## src/rtl/mem_access_ctrl.sv

```systemverilog
// mem_access_ctrl
//   Sits between the CPU load/store stage and a 256-byte data memory that
//   has memory-mapped IO. It accepts one word or byte access per valid/ready
//   handshake and drives the memory strobes. Accesses that would write the
//   read-only IO window, and word accesses that would wrap past 8'hFF, are
//   rejected. The memory always writes two bytes, so byte stores use a
//   read-modify-write.
//
//   Optional feature macro: BYTE_STORE_EN
//     defined   : byte stores run the RMW_RD / RMW_WR sequence
//     undefined : RMW states are not built; every byte store faults
//
//   Ports
//     i_clk, i_rst            clock, synchronous active-high reset
//     i_req_valid/o_req_ready request handshake (ready decoded from state)
//     i_req_write, i_req_byte store / byte-access qualifiers
//     i_req_addr, i_req_wdata byte address and store data
//     o_resp_valid            one-cycle completion pulse
//     o_resp_rdata            load data (zero for stores and faults)
//     o_resp_fault            access rejected, no memory write happened
//     o_mem_address, o_mem_read_en, o_mem_write_en, o_mem_wdata  to memory
//     i_mem_rdata             combinational read data from memory
module mem_access_ctrl #(
    parameter logic [7:0] RO_LO = 8'h4E,
    parameter logic [7:0] RO_HI = 8'h51
) (
    input  logic        i_clk,
    input  logic        i_rst,
    input  logic        i_req_valid,
    output logic        o_req_ready,
    input  logic        i_req_write,
    input  logic        i_req_byte,
    input  logic [7:0]  i_req_addr,
    input  logic [15:0] i_req_wdata,
    output logic        o_resp_valid,
    output logic [15:0] o_resp_rdata,
    output logic        o_resp_fault,
    output logic [7:0]  o_mem_address,
    output logic        o_mem_read_en,
    output logic        o_mem_write_en,
    output logic [15:0] o_mem_wdata,
    input  logic [15:0] i_mem_rdata
);

    localparam int unsigned AW = 8;
    localparam int unsigned DW = 16;
    localparam int unsigned BW = 8;

    typedef enum logic [2:0] {
        S_IDLE   = 3'd0,
        S_FAULT  = 3'd1,
        S_RD     = 3'd2,
        S_WR     = 3'd3,
`ifdef BYTE_STORE_EN
        S_RMW_RD = 3'd4,
        S_RMW_WR = 3'd5,
`endif
        S_RESP   = 3'd6
    } state_t;

    function automatic logic in_ro(input logic [AW-1:0] a);
        return (a >= RO_LO) && (a <= RO_HI);
    endfunction

    state_t          r_state;
    logic            r_byte;      // latched request is a byte access
    logic            r_lo;        // byte target is the low byte of the word
`ifdef BYTE_STORE_EN
    logic [BW-1:0]   r_wbyte;     // byte to merge during RMW
`endif
    logic [AW-1:0]   r_mem_address;
    logic            r_mem_read_en;
    logic            r_mem_write_en;
    logic [DW-1:0]   r_mem_wdata;
    logic            r_resp_valid;
    logic [DW-1:0]   r_resp_rdata;
    logic            r_resp_fault;

    state_t          w_state_nxt;
    logic            w_accept;
    logic            w_fault;
    logic            w_lo;
    logic [AW-1:0]   w_base;
    logic [AW-1:0]   w_addr_p1;
    logic [DW-1:0]   w_rd_data;
    logic [AW-1:0]   w_mem_address_nxt;
    logic            w_mem_read_en_nxt;
    logic            w_mem_write_en_nxt;
    logic [DW-1:0]   w_mem_wdata_nxt;
    logic            w_resp_valid_nxt;
    logic [DW-1:0]   w_resp_rdata_nxt;
    logic            w_resp_fault_nxt;

    assign o_req_ready    = (r_state == S_IDLE) && !i_rst;
    assign o_mem_address  = r_mem_address;
    assign o_mem_read_en  = r_mem_read_en;
    assign o_mem_write_en = r_mem_write_en;
    assign o_mem_wdata    = r_mem_wdata;
    assign o_resp_valid   = r_resp_valid;
    assign o_resp_rdata   = r_resp_rdata;
    assign o_resp_fault   = r_resp_fault;

    // Request decode: byte at 8'hFF is served from the word at 8'hFE (low byte)
    always_comb begin
        w_addr_p1 = AW'(i_req_addr + AW'(1));
        w_lo      = i_req_byte && (i_req_addr == '1);
        w_base    = w_lo ? AW'(8'hFE) : i_req_addr;
        w_fault   = (!i_req_byte && (i_req_addr == '1))
                  || (i_req_write && !i_req_byte && (in_ro(i_req_addr) || in_ro(w_addr_p1)))
                  || (i_req_write && i_req_byte && in_ro(i_req_addr));
`ifndef BYTE_STORE_EN
        if (i_req_write && i_req_byte) begin
            w_fault = 1'b1;
        end
`endif
    end

    // Load data selection: byte loads return the target byte zero-extended
    always_comb begin
        if (r_byte) begin
            w_rd_data = {BW'(0), (r_lo ? i_mem_rdata[BW-1:0] : i_mem_rdata[DW-1:BW])};
        end else begin
            w_rd_data = i_mem_rdata;
        end
    end

    // Next state and next registered outputs
    always_comb begin
        w_state_nxt        = r_state;
        w_accept           = 1'b0;
        w_mem_address_nxt  = r_mem_address;
        w_mem_read_en_nxt  = 1'b0;
        w_mem_write_en_nxt = 1'b0;
        w_mem_wdata_nxt    = r_mem_wdata;
        w_resp_valid_nxt   = 1'b0;
        w_resp_rdata_nxt   = '0;
        w_resp_fault_nxt   = 1'b0;

        case (r_state)
            S_IDLE: begin
                if (i_req_valid) begin
                    w_accept = 1'b1;
                    if (w_fault) begin
                        w_state_nxt = S_FAULT;
                    end else if (!i_req_write) begin
                        w_state_nxt       = S_RD;
                        w_mem_read_en_nxt = 1'b1;
                        w_mem_address_nxt = w_base;
                    end else if (!i_req_byte) begin
                        w_state_nxt        = S_WR;
                        w_mem_write_en_nxt = 1'b1;
                        w_mem_address_nxt  = w_base;
                        w_mem_wdata_nxt    = i_req_wdata;
                    end else begin
`ifdef BYTE_STORE_EN
                        w_state_nxt       = S_RMW_RD;
                        w_mem_read_en_nxt = 1'b1;
                        w_mem_address_nxt = w_base;
`else
                        w_state_nxt = S_FAULT;
`endif
                    end
                end
            end
            S_FAULT: begin
                w_state_nxt      = S_RESP;
                w_resp_valid_nxt = 1'b1;
                w_resp_fault_nxt = 1'b1;
            end
            S_RD: begin
                w_state_nxt      = S_RESP;
                w_resp_valid_nxt = 1'b1;
                w_resp_rdata_nxt = w_rd_data;
            end
            S_WR: begin
                w_state_nxt      = S_RESP;
                w_resp_valid_nxt = 1'b1;
            end
`ifdef BYTE_STORE_EN
            S_RMW_RD: begin
                // Address is held; only the target byte of the read word changes
                w_state_nxt        = S_RMW_WR;
                w_mem_write_en_nxt = 1'b1;
                w_mem_wdata_nxt    = r_lo ? {i_mem_rdata[DW-1:BW], r_wbyte}
                                          : {r_wbyte, i_mem_rdata[BW-1:0]};
            end
            S_RMW_WR: begin
                w_state_nxt      = S_RESP;
                w_resp_valid_nxt = 1'b1;
            end
`endif
            S_RESP: begin
                w_state_nxt = S_IDLE;
            end
            default: begin
                w_state_nxt = S_IDLE;
            end
        endcase
    end

    // State, request latch and registered outputs
    always_ff @(posedge i_clk) begin
        if (i_rst) begin
            r_state        <= S_IDLE;
            r_byte         <= 1'b0;
            r_lo           <= 1'b0;
`ifdef BYTE_STORE_EN
            r_wbyte        <= '0;
`endif
            r_mem_address  <= '0;
            r_mem_read_en  <= 1'b0;
            r_mem_write_en <= 1'b0;
            r_mem_wdata    <= '0;
            r_resp_valid   <= 1'b0;
            r_resp_rdata   <= '0;
            r_resp_fault   <= 1'b0;
        end else begin
            r_state        <= w_state_nxt;
            if (w_accept) begin
                r_byte  <= i_req_byte;
                r_lo    <= w_lo;
`ifdef BYTE_STORE_EN
                r_wbyte <= i_req_wdata[BW-1:0];
`endif
            end
            r_mem_address  <= w_mem_address_nxt;
            r_mem_read_en  <= w_mem_read_en_nxt;
            r_mem_write_en <= w_mem_write_en_nxt;
            r_mem_wdata    <= w_mem_wdata_nxt;
            r_resp_valid   <= w_resp_valid_nxt;
            r_resp_rdata   <= w_resp_rdata_nxt;
            r_resp_fault   <= w_resp_fault_nxt;
        end
    end

endmodule

```

## config.mk

```make
export PLATFORM = ihp-sg13g2
export DESIGN_NAME = mem_access_ctrl
export DESIGN_NICKNAME = d
export VERILOG_FILES = /design/src/rtl/mem_access_ctrl.sv
export SDC_FILE = /design/constraint.sdc
export NUM_CORES = 1
export LEC_CHECK = 0
export ABC_CLOCK_PERIOD_IN_PS = 1710
export BUFFER_PORTS_ARGS = -buffer_cell sg13g2_buf_2
export CAP_MARGIN = 20
export CORE_MARGIN = 25
export CORE_UTILIZATION = 50
export DETAILED_ROUTE_END_ITERATION = 10
export PLACE_DENSITY = 0.9
export RECOVER_POWER = 100
export SYNTH_ARGS = -nofsm -noshare
export SYNTH_HDL_FRONTEND = slang
export SYNTH_SLANG_ARGS = --single-unit
```

## constraint.sdc

```tcl
create_clock -name i_clk -period 1.71 [get_ports i_clk]
set_clock_uncertainty 0.1 [all_clocks]
set_input_delay 0.171 -clock i_clk [delete_from_list [all_inputs] [get_ports i_clk]]
set_output_delay 0.171 -clock i_clk [all_outputs]
set_load 0.05 [all_outputs]
```

Yosys cells after proc, flatten, opt, wreduce, memory -nomap -nowiden
Index checks and enable logic that the tools add are counted.
Widths: inputs -> output; s select.
{"block": "classes", "n_addsub": 1, "magnitude_cmp": 4, "eq_ne": 6, "muxes": 17, "bitwise": 6, "n_reduce_logical": 22}
{"cell": "$mux 8", "count": 5}
{"cell": "$ge 8x7->1 const B", "count": 2}
{"cell": "$le 8x7->1 const B", "count": 2}
{"cell": "$logic_and 1x1->1", "count": 9}
{"cell": "$add 8x1->8 const B", "count": 1}
{"cell": "$eq 8x8->1 const B", "count": 1}
{"cell": "$mux 1", "count": 7}
{"cell": "$eq 3x2->1 const B", "count": 2}
{"cell": "$mux 2", "count": 3}
{"cell": "$not 1->1", "count": 6}
{"cell": "$pmux 3 s2", "count": 1}
{"cell": "$reduce_or 3->1", "count": 2}
{"cell": "$reduce_and 5->1", "count": 1}
{"cell": "$reduce_or 5->1", "count": 1}
{"cell": "$ne 2x2->1 const B", "count": 2}
{"cell": "$reduce_and 4->1", "count": 1}
{"cell": "$reduce_or 4->1", "count": 1}
{"cell": "$eq 3x1->1 const B", "count": 1}
{"cell": "$logic_not 3->1", "count": 1}
{"cell": "$logic_or 1x1->1", "count": 3}
{"cell": "$mux 3", "count": 1}
{"cell": "$logic_not 1->1", "count": 2}
{"cell": "$reduce_or 2->1", "count": 1}
{"block": "totals", "regBits": 49, "in_bits": 45}

Longest topological paths before layout
Gate-level depths: netlist (run 1).
{"block": "depth", "word_depth": 11, "depth_mapped": 6, "mapped_depth_nobuf": 5}

Least setup slack after synthesis (run 1)
No wires, ideal clock.
{"block": "synth_timing", "path_type": "input-to-reg", "from": "in i_req_addr[1]", "to": "reg r_mem_wdata[10], in the netlist o_mem_wdata[10]", "setup_time_ns": 0.122, "arrival_ns": 1.090, "required_time_ns": 1.488, "setup_slack_ns": 0.398, "path_stages": 6, "cell_sequence": "or2_1 nand4_1 a21oi_2 nor4_2 buf_8 mux2_1"}
{"block": "synth_via", "elab_chain_len": 10, "elab_cells_between_ends": 17, "classes_between": "add/sub: 1; order compare: 4; eq/ne: 1; mux: 1; bitwise: 1; reduce/logical: 9"}
{"item": "from (decl)", "line_no": "33", "text": "input logic [7:0] i_req_addr,"}
{"item": "$add 8x1->8", "line_no": "105", "text": "w_addr_p1 = AW'(i_req_addr + AW'(1));"}
{"item": "$ge 8x7->1 / $le 8x7->1 (equally long branches)", "line_no": "62", "text": "return (a >= RO_LO) && (a <= RO_HI);"}
{"item": "$logic_and 1x1->1", "line_no": "62"}
{"item": "$logic_or 1x1->1", "line_no": "109", "text": "|| (i_req_write && !i_req_byte && (in_ro(i_req_addr) || in_ro(w_addr_p1)))"}
{"item": "$logic_and 1x1->1", "line_no": "109"}
{"item": "$logic_or 1x1->1", "line_no": "109"}
{"item": "$logic_or 1x1->1 *", "line_no": "110", "text": "|| (i_req_write && i_req_byte && in_ro(i_req_addr));"}
{"item": "$mux 1 *", "line_no": "112", "text": "if (i_req_write && i_req_byte) begin"}
{"item": "$not 1->1 (no line) *"}
{"item": "$reduce_and 5->1 (no line) *"}
{"item": "to (signal assigned)", "line_no": "229", "text": "r_mem_wdata <= w_mem_wdata_nxt;"}
{"item": "to (decl)", "line_no": "74", "text": "logic [DW-1:0] r_mem_wdata;"}
Every way passes the cells marked *; elsewhere a longest branch is shown, timed or not.
A chain may end at the register's enable or synchronous reset.

Final worst setup path (run 1)
{"block": "layout_timing", "from": "in i_req_write", "to": "reg r_mem_wdata[0], in the netlist o_mem_wdata[0]"}
{"block": "layout_via", "elab_chain_len": 7, "elab_cells_between_ends": 9, "classes_between": "mux: 1; bitwise: 1; reduce/logical: 7"}
{"item": "from (decl)", "line_no": "31", "text": "input logic i_req_write,"}
{"item": "$logic_and 1x1->1 (2 in a row)", "line_no": "109"}
{"item": "$logic_or 1x1->1", "line_no": "109"}
{"item": "$logic_or 1x1->1", "line_no": "110"}
{"item": "$mux 1", "line_no": "112"}
{"item": "$not 1->1 (no line)"}
{"item": "$reduce_and 5->1 (no line) *"}
Marked as above.

==> key figures, run 1 <==
CTS
  • CTS tree: done
  • Root Buffer Master: buf_4
  • Cts repair resizes: 0
  • Clk sinks: 49
  • CTS H-tree depth: 3
  • Longest Clk Path Bufs: 2
  • Clock Latency Late Sink: 0.23 ns
  • Setup repair bufs after CTS: 0
  • Clock-pin slew on the worst setup and hold paths: 0.05 ns
  • TritonCTS Buffers: 9

Worst setup path
  • Startpoint types: primary input
  • Critical-path cell list: dlygate4sd3_1, buf_2, nand4_1, a21oi_1, nor4_2, buf_1, mux2_2
  • Setup CP Type: in2reg
  • Largest stage delay, worst path: 0.37 ns
  • Critical path's top delay family: buffers and inverters
  • CP Max Fanout: 5
  • Critical Path RT: 1.73 ns
  • CP max stage cell: nor4_2
  • CP Capture Type: flop
  • Crit path depth: 7
  • Cells on worst reg2reg path: 5
  • FF-to-FF setup slack: 0.24 ns
  • FF-to-FF End: o_mem_address[5]$_SDFFE_PP0P_
  • RR Startpoint: r_state[1]$_SDFFE_PP0P_
  • Crit path buf inv count: 3
  • Crit path DAT: 1.55 ns

Placed design
  • GPL Wtd Cong: 0.532
  • IO Port Bufs: 89
  • DP HPWL: 7.42 mm

Min path
  • Hold_sp: i_mem_rdata[7]
  • Hold path depth: 3
  • Hold WC Path Type: in2reg
  • Worst hold endpoint: o_resp_rdata[7]$_SDFF_PP0_

Timing
  • Max frequency: 0.652 GHz
  • TNS Setup: 0 ns
  • Slew HR: a little over four fifths
  • Period utilisation layout: between 80% and 90%
  • Final setup vio count: 0
  • Fin. Hold Viols: 0
  • Max Transition Viols Final: 0
  • Max-fanout violation count: 0
  • Fin crit period: between 1.5 and 2 ns
  • RSZ-0062 raised after global routing: no
  • Worst slew pin tran: around 0.38 ns

Power and ir drop
  • Peak VDD IR: about 5500 uV
  • Combinational share of power: 13.3%
  • Clock power share: approximately a fifth
  • Switch share: 19.1%
  • NetSw: about 0.46 mW
  • Share of power burned in registers: 67.6%
  • Leakage: 173 nW
  • Int Pwr: 1.95 mW
  • Power per cell area: about 440 nW/um^2

Detailed routing
  • Final ANT Viol Nets: 0
  • DR WL Metal4: 239 um
  • Total wire length: around 9.2 mm
  • Routed len/inst: 24.4 um
  • Iter 0 DRT Violations: 139
  • Vias: 1834
  • Metal2 wire length: 5.38 mm
  • DRC viols: 0
  • Vias per Instance: 4.88
  • WL Metal3: approximately 3.6 mm
  • DR pass1 iterations: 4

Yosys
  • Post-synthesis sequential area ratio: 58.9%
  • Yosys top cell by area: dfrbpq_1
  • Unique cell type count in the Yosys netlist: 26
  • Mapped Avg Cell Area: 19.6 sq um
  • Top post-synthesis cells by area: dfrbpq_1 (59%), nor2b_1 (11%), mux2_1 (8.0%)
  • Synthesized flop and latch total: slightly below 50
  • Post-synth top area share: 58.9%
  • Syn Inst Count: 208
  • Yosys warns: 1
  • Post-synthesis cell area: 4080 sq um

Floorplanning
  • Initial Util: a little over half
  • I/O Pins: 90
  • Die Y-Extent: between 100 and 150 um
  • Chip width: 140 um
  • Die area: between 15000 and 20000 sq um
  • N_taps: 0
  • Core area: 7800 sq um
  • Site Rows: 23

Cells and area
  • Fillcell total: approximately 380
  • Util after Layout: ~70%
  • Multi-input gate area: 1540 sq um
  • Register area: 2400 sq um
  • Nets: approximately 420
  • Fraction of layout cells with a size suffix above 1: 16.8%
  • Number of antenna cells inserted: 0
  • Area delta synth->final: 34.9%

Run status
  • Status: completed

Global route
  • First-pass GRT wire length: 13.5 mm
  • Initial antenna violation count: 0
  • Global route overflow: 0
  • Vias in the first global route: around 1.9k
  • GR Util All Layers: 6.38%
  • Largest net degree at the start of global routing: 9

Run
  • Max Cap Viol: 0
-- Yosys cell counts --
library cell,instances
nor4_2,2
and2_1,10
nor4_1,2
nand3b_1,2
dfrbpq_1,49
nor2_1,5
buf_1,7
inv_1,4
or2_1,3
mux2_1,18
or2_2,1
nand3_1,1
nor3_2,1
nor2b_1,50
nand2_1,20
nor2_2,1
nand2b_1,2
nand4_1,4
a21oi_2,1
buf_8,1
a21oi_1,11
buf_2,1
tiehi,1
or3_1,1
nor3_1,4
mux2_2,6
-- power groups by stage --
| stage | sequential, mW | combinational [mW] | clock [mW] |
|---|---|---|---|
| after floorplan | 1.73 | 0.132 | 0 |
| after detailed placement | 1.66 | 0.319 | 0 |
| final | 1.63 | 0.322 | 0.460 |
| after global placement | 1.65 | 0.312 | 0 |
| after CTS | 1.63 | 0.331 | 0.469 |
| after global routing | 1.63 | 0.347 | 0.524 |
-- layout make-up --
class / instances / share of cell area (%)
tie: 49 / 6.47
timing repair buffer: 113 / 18.3
multi-input combinational: 145 / 28.1
sequential: 49 / 43.7
inverter: 4 / 0.396
clock inverter: 7 / 0.693
clock buffer: 9 / 2.38
-- worst max-delay path by stage --
stage / startpoint / end / slack (ns)
2_1_floorplan: i_req_addr[1] / o_mem_wdata[10]$_SDFFE_PP0P_ / 0.40
3_3_place_gp: i_req_addr[1] / o_mem_wdata[0]$_SDFFE_PP0P_ / 0.23
3_5_place_dp: i_req_addr[1] / o_mem_wdata[0]$_SDFFE_PP0P_ / 0.20
4_1_cts: i_req_write / o_mem_wdata[0]$_SDFFE_PP0P_ / 0.21
5_1_grt: i_req_write / o_mem_wdata[0]$_SDFFE_PP0P_ / 0.12
6_report: i_req_write / o_mem_wdata[0]$_SDFFE_PP0P_ / 0.18
-- cells by family after synthesis --
logic type,after synthesis,share of synthesized area (%)
flip-flops,49,58.9
multiplexers,24,11.0
buffers and inverters,13,2.58
AO/OA/AOI/OAI,12,2.80
AND/OR/NAND/NOR,109,24.6
other,1,0.178
-- layout by cell type, fill, tap and decap left out, drive strengths merged --
master       instances
tiehi               49
nor2                 6
nand2               20
nand3b               2
nor4                 4
or2                  4
buf                112
or3                  1
mux2                24
nand2b               2
nand3                1
dfrbpq              49
nor3                 5
a21oi               12
inv                 11
dlygate4sd3         10
nand4                4
nor2b               50
and2                10
-- flip-flops by register name, summed over array words and instances (netlist names) --
name,flops
o_mem_wdata,16
o_resp_rdata,16
o_mem_address,8
r_state,3
o_mem_read_en,1
o_mem_write_en,1
o_resp_fault,1
o_resp_valid,1
r_byte,1
r_lo,1
-- worst min-delay path, stage by stage --
cell     delay (ns)
buf_2          0.06
nand2_1        0.03
a21oi_1        0.05
-- stage by stage --
stage                     area [sq um]  worst slack, ns  std cells  hold WS (ns)  power (mW)
after floorplan                   4420            0.398        256         0.130        1.86
after global placement            5270            0.225        350         0.169        1.97
after detailed placement          5270            0.204        350         0.178        1.97
after CTS                         5560            0.207        374       0.00160        2.43
after global routing              5500            0.118        376      0.000759        2.50
final                             5500            0.176        376        0.0144        2.42
-- layer usage --
metal / vias to the layer above / share of wire (%) / GRT usage (%)
Metal5: - / 0 / 0
Metal3: 36 / 39 / 8.85
Metal1: 1003 / - / -
Metal4: 0 / 2.6 / 0.165
Metal2: 795 / 59 / 17.6
-- what timing repair did --
action | CTS | global route
hold buffers | 8 | 2
hold endpoints to repair | 8 | 2
endpoints found under the setup margin | 0 | 0
Power figures use the tool's default switching activity.
==> run 2, diff against run 1 <==
--- a/config.mk
+++ b/config.mk
@@ -11,6 +11,8 @@
 export CORE_MARGIN = 25
 export CORE_UTILIZATION = 50
 export DETAILED_ROUTE_END_ITERATION = 10
+export HOLD_SLACK_MARGIN = 0.03
+export MAX_ROUTING_LAYER = Metal4
 export PLACE_DENSITY = 0.9
 export RECOVER_POWER = 100
 export SYNTH_ARGS = -nofsm -noshare
==> key figures, run 2 (same netlist as run 1, synthesis figures left out) <==
Run status
  • Status: completed

Cells and area
  • Nets: 425 (+2.2%)
  • Commonest non-fill, non-tap cell in the layout: buf_1
  • Most frequent cells in the layout: buf_1 (60), nor2b_1 (50), dfrbpq_1 (49), tiehi (49), buf_2 (42)
  • Area delta synth->final: 38.5%
  • Number of antenna cells inserted: 0 (unchanged)
  • Final instance area: 5640 sq um (+2.7%)
  • Util after Layout: 72.3% (+1.9 points)
  • Fillcell total: 365 (-4.9%)
  • Fraction of layout cells with a size suffix above 1: 16.1% (-0.65 points)

Timing
  • TNS Setup: 0 ns (unchanged)
  • Final WS setup: 0.151 ns (-0.0251 ns)
  • Slew HR: 84.9% (-0.091 points)
  • Max Transition Viols Final: 0 (unchanged)
  • Fin crit period: 1.56 ns (+0.0251 ns)
  • Final setup vio count: 0 (unchanged)
  • Worst slew pin tran: 0.378 ns (+0.00227 ns)
  • RSZ-0062 raised after global routing: no
  • Period utilisation layout: 91.2% (+1.5 points)
  • Max-fanout violation count: 0 (unchanged)
  • Fin. Hold Viols: 0 (unchanged)
  • Max frequency: 0.642 GHz (-1.6%)

Placed design
  • GPL Wtd Cong: 0.663 (+25%)
  • DP HPWL: 7.42 mm (unchanged)
  • Place WS: 0.204 ns (unchanged)
  • Dpl cell area: 5270 sq um (unchanged)
  • IO Port Bufs: 89 (unchanged)

CTS
  • CTS H-tree depth: 3 (unchanged)
  • Clock Latency Late Sink: 0.23 ns (about the same)
  • Clock-pin slew on the worst setup and hold paths: 0.05 ns (about the same)
  • CTS tree: done
  • Setup repair bufs after CTS: 0 (unchanged)
  • Clk sinks: 49 (unchanged)
  • TritonCTS Buffers: 9 (unchanged)
  • Root Buffer Master: buf_4
  • Longest Clk Path Bufs: 2 (unchanged)

Detailed routing
  • Final ANT Viol Nets: 0 (unchanged)
  • Iter 0 DRT Violations: 99 (-29%)
  • Vias: 1875 (+2.2%)
  • Total wire length: 9.43 mm (+2.8%)
  • Routed len/inst: 24.5 um (+0.41%)
  • Vias per Instance: 4.87 (-0.15%)
  • DRC viols: 0 (unchanged)
  • DR pass1 iterations: 4 (unchanged)

Global route
  • Global route overflow: 0 (unchanged)
  • Largest net degree at the start of global routing: 9 (unchanged)
  • GR Util All Layers: 9.16% (+2.8 points)
  • Initial antenna violation count: 0 (unchanged)
  • Vias in the first global route: 2025 (+5.1%)
  • First-pass GRT wire length: 13.9 mm (+3.4%)

Power and ir drop
  • Power Total: 2.43 mW (+0.63%)
  • Power per cell area: 431 nW/um^2 (-2.0%)
  • Peak VDD IR: 6210 uV (+13%)
  • Leakage: 169 nW (-2.3%)

Worst setup path
  • CP max stage cell: nor4_2
  • FF-to-FF setup slack: 0.28 ns (+0.04 ns)
  • CP Capture Type: flop
  • Critical Path RT: 1.73 ns (about the same)
  • Setup CP Type: in2reg
  • Largest stage delay, worst path: 0.37 ns (about the same)
  • Crit path DAT: 1.57 ns (+0.02 ns)
  • Critical-path cell list: dlygate4sd3_1, buf_1, nand4_1, a21oi_1, nor4_2, buf_1, mux2_2
  • Most used cell, CP: buf_1
  • CP Max Fanout: 5 (unchanged)
  • Startpoint types: primary input

Run
  • Max Cap Viol: 0 (unchanged)

Floorplanning
  • Chip width: 140 um (unchanged)
  • Die area: 19700 sq um (unchanged)
  • Die Y-Extent: 140 um (unchanged)
  • Site Rows: 23 (unchanged)
  • Core area: 7800 sq um (unchanged)
  • N_taps: 0 (unchanged)
  • Initial Util: 52.2% (unchanged)
  • I/O Pins: 90 (unchanged)

Min path
  • Hold WC Path Type: in2reg
==> run 2: cell count changes in the layout (fill, tap and decap cells not counted), sizes merged <==
cell	delta
dlygate4sd3	+9
==> run 2: worst paths after layout <==
check                                                    end  cells after the start               startpoint
worst max-delay path             o_mem_wdata[0]$_SDFFE_PP0P_                      7              i_req_write
worst min-delay path            o_mem_wdata[14]$_SDFFE_PP0P_                      3          i_req_wdata[14]
worst min register to register       o_resp_fault$_SDFF_PP0_                      1  r_state[2]$_SDFFE_PP0P_
worst max register to register   o_mem_wdata[0]$_SDFFE_PP0P_                      5  r_state[1]$_SDFFE_PP0P_
==> run 2: metal layers <==
| layer | vias to the layer above | GRT usage, % | wire length, um |
|---|---|---|---|
| Metal5 | - | - | 0 |
| Metal4 | 0 | 0.400 | 323 |
| Metal3 | 47 | 8.86 | 3580 |
| Metal2 | 807 | 18.3 | 5530 |
| Metal1 | 1021 | - | - |
==> run 2: area by class of cell <==
class                      instances  area (sq um)  area share, %
sequential                        49          2400           42.5
multi-input combinational        145          1550           27.4
timing repair buffer             122          1150           20.4
tie                               49           356           6.30
clock buffer                       9           131           2.32
clock inverter                     7          38.1          0.675
inverter                           4          21.8          0.386
==> run 2: timing repair <==
action	CTS	global route
hold buffers	18	1
setup endpoints to repair	0	0
hold endpoints to repair	17	1
gates resized for setup	0	0
==> run 2: per-stage QoR <==
step / instances / hold slack [ns]
after floorplan: 256 / 0.130
after global placement: 350 / 0.169
after detailed placement: 350 / 0.178
after CTS: 384 / 0.0350
after global routing: 385 / 0.0777
final: 385 / 0.0975
==> run 2: where the power goes <==
group          internal [mW]  switching, mW
sequential              1.62         0.0146
clock                  0.206          0.256
combinational          0.139          0.196
==> run 2: critical path: cells and delay by family <==
kind            cells  cell delay (ns)
compound gates      1             0.08
simple gates        2             0.44
buf+inv             3             0.68
mux                 1             0.20
==> run 3, diff against run 2 <==
==> constraint.sdc (replaced) <==
create_clock -name i_clk -period 1.71 [get_ports i_clk]
set_clock_uncertainty 0.1 [all_clocks]
set_input_delay 0.2565 -clock i_clk [delete_from_list [all_inputs] [get_ports i_clk]]
set_output_delay 0.2565 -clock i_clk [all_outputs]
set_load 0.05 [all_outputs]
==> key figures, run 3 (same netlist as run 1, synthesis figures left out) <==
Cells and area
  • Final instance area: 5320 sq um (-5.7%)
  • Util after Layout: 68.2% (-4.1 points)
  • Nets: 406 (-4.5%)
  • Commonest non-fill, non-tap cell in the layout: buf_1
  • Non-filler cells in the finished layout: 366 (-4.9%)
  • Number of antenna cells inserted: 0 (unchanged)
  • Fraction of layout cells with a size suffix above 1: 17.2% (+1.1 points)
  • Most frequent cells in the layout: buf_1 (59), nor2b_1 (50), dfrbpq_1 (49), tiehi (49), buf_2 (44)
  • Area delta synth->final: 30.6%

Timing
  • Final setup vio count: 0 (unchanged)
  • RSZ-0062 raised after global routing: no
  • Slew HR: 87.5% (+2.6 points)
  • Final WS setup: 0.266 ns (+0.115 ns)
  • Fin. Hold Viols: 0 (unchanged)
  • Max Transition Viols Final: 0 (unchanged)
  • TNS Setup: 0 ns (unchanged)
  • Max-fanout violation count: 0 (unchanged)
  • Max frequency: 0.693 GHz (+8.0%)
  • Fin crit period: 1.44 ns (-0.115 ns)
  • Period utilisation layout: 84.4% (-6.7 points)
  • Worst slew pin tran: 0.314 ns (-0.0643 ns)

CTS
  • Longest Clk Path Bufs: 2 (unchanged)
  • CTS H-tree depth: 3 (unchanged)
  • CTS Hold Buffers Added: 0 (-18)
  • Cts repair resizes: 0 (unchanged)
  • Setup repair bufs after CTS: 0 (unchanged)
  • CTS tree: done
  • Clk sinks: 49 (unchanged)
  • Root Buffer Master: buf_4
  • TritonCTS Buffers: 9 (unchanged)
  • Clock Latency Late Sink: 0.23 ns (about the same)
  • Clock-pin slew on the worst setup and hold paths: 0.05 ns (about the same)

Placed design
  • Dpl cell area: 5250 sq um (-0.28%)
  • Place WS: 0.245 ns (+0.0409 ns)
  • Placed Instances: 350 (unchanged)
  • DP HPWL: 7.45 mm (+0.42%)
  • GPL Wtd Cong: 0.667 (+0.62%)
  • IO Port Bufs: 89 (unchanged)

Detailed routing
  • Total wire length: 8.81 mm (-6.6%)
  • Final ANT Viol Nets: 0 (unchanged)
  • Routed len/inst: 24.1 um (-1.7%)
  • DRC viols: 0 (unchanged)
  • Iter 0 DRT Violations: 90 (-9.1%)
  • Vias: 1754 (-6.5%)
  • Vias per Instance: 4.79 (-1.6%)
  • DR pass1 iterations: 4 (unchanged)

Power and ir drop
  • Power per cell area: 450 nW/um^2 (+4.5%)
  • Int Pwr: 1.94 mW (-1.3%)
  • Peak VDD IR: 3330 uV (-46%)
  • Combinational share of power: 12.6% (-1.2 points)
  • NetSw: 0.456 mW (-2.2%)
  • Clock power share: 19.2% (+0.2 points)
  • Switch share: 19.0% (-0.15 points)
  • Leakage: 177 nW (+4.6%)
  • Share of power burned in registers: 68.2% (+1.0 points)

Floorplanning
  • Die Y-Extent: 140 um (unchanged)
  • Die area: 19700 sq um (unchanged)
  • Chip width: 140 um (unchanged)
  • Site Rows: 23 (unchanged)
  • I/O Pins: 90 (unchanged)
  • Initial Util: 52.2% (unchanged)
  • Core area: 7800 sq um (unchanged)
  • N_taps: 0 (unchanged)

Global route
  • GR Util All Layers: 8.76% (-0.40 points)
  • Global route overflow: 0 (unchanged)
  • First-pass GRT wire length: 13.1 mm (-5.7%)
  • Vias in the first global route: 1884 (-7.0%)
  • Initial antenna violation count: 0 (unchanged)
  • Largest net degree at the start of global routing: 9 (unchanged)

Worst setup path
  • CP Max Fanout: 7 (+2)
  • Crit path DAT: 1.46 ns (-0.11 ns)
  • Setup CP Type: reg2reg
  • CP Capture Type: flop
  • Startpoint types: flop
  • Critical Path RT: 1.73 ns (about the same)

Run status
  • Status: completed

Min path
  • Hold WC Path Type: in2reg

Run
  • Max Cap Viol: 0 (unchanged)
==> run 3: cell types whose count changed in the layout (fill, tap and decap cells not counted) <==
cell / before / now
dlygate4sd3_1: 19 / 0
buf_2: 42 / 44
a21oi_1: 12 / 11
a21oi_2: 0 / 1
buf_1: 60 / 59
buf_8: 1 / 0
nor2_1: 5 / 6
nor2_2: 1 / 0
==> run 3: worst paths after layout <==
check                          startpoint                            end  slack (ns)  cells after the start
setup reg to reg  r_state[1]$_SDFFE_PP0P_  o_mem_address[3]$_SDFFE_PP0P_        0.27                      5
hold / removal             i_mem_rdata[8]     o_resp_rdata[8]$_SDFF_PP0_        0.08                      2
hold reg to reg   r_state[2]$_SDFFE_PP0P_        o_resp_fault$_SDFF_PP0_        0.19                      1
setup / recovery  r_state[1]$_SDFFE_PP0P_  o_mem_address[3]$_SDFFE_PP0P_        0.27                      5
==> run 3: per-stage QoR <==
step | hold WS (ns) | power, mW
3_5_place_dp | 0.177 | 1.97
3_3_place_gp | 0.169 | 1.96
4_1_cts | 0.0664 | 2.43
6_report | 0.0768 | 2.40
2_1_floorplan | 0.149 | 1.86
5_1_grt | 0.0548 | 2.48
==> run 3: area by class of cell <==
cell class	instances	area (sq um)
inverter	4	21.8
clock inverter	7	38.1
timing repair buffer	103	827
multi-input combinational	145	1550
tie	49	356
fill	406	2480
sequential	49	2400
clock buffer	9	131
==> run 3: power groups by stage <==
stage | Clock, mW | Combinational [mW] | Sequential [mW]
2_1_floorplan | 0 | 0.132 | 1.73
3_5_place_dp | 0 | 0.316 | 1.66
6_report | 0.460 | 0.303 | 1.63
5_1_grt | 0.520 | 0.329 | 1.63
3_3_place_gp | 0 | 0.310 | 1.65
4_1_cts | 0.477 | 0.317 | 1.63
==> run 3: layer usage <==
layer	up-vias	track usage (%)	wire [um]
Metal5	-	-	0
Metal4	0	0.165	128
Metal3	26	8.76	3490
Metal2	743	17.4	5200
Metal1	985	-	-
==> run 3: worst max-delay path, cell delays in order, from the launching register on <==
cell and delay [ns]:
dfrbpq_1 0.20, nor2_1 0.15, nand3b_1 0.19, nor4_1 0.24, buf_1 0.25, mux2_1 0.21
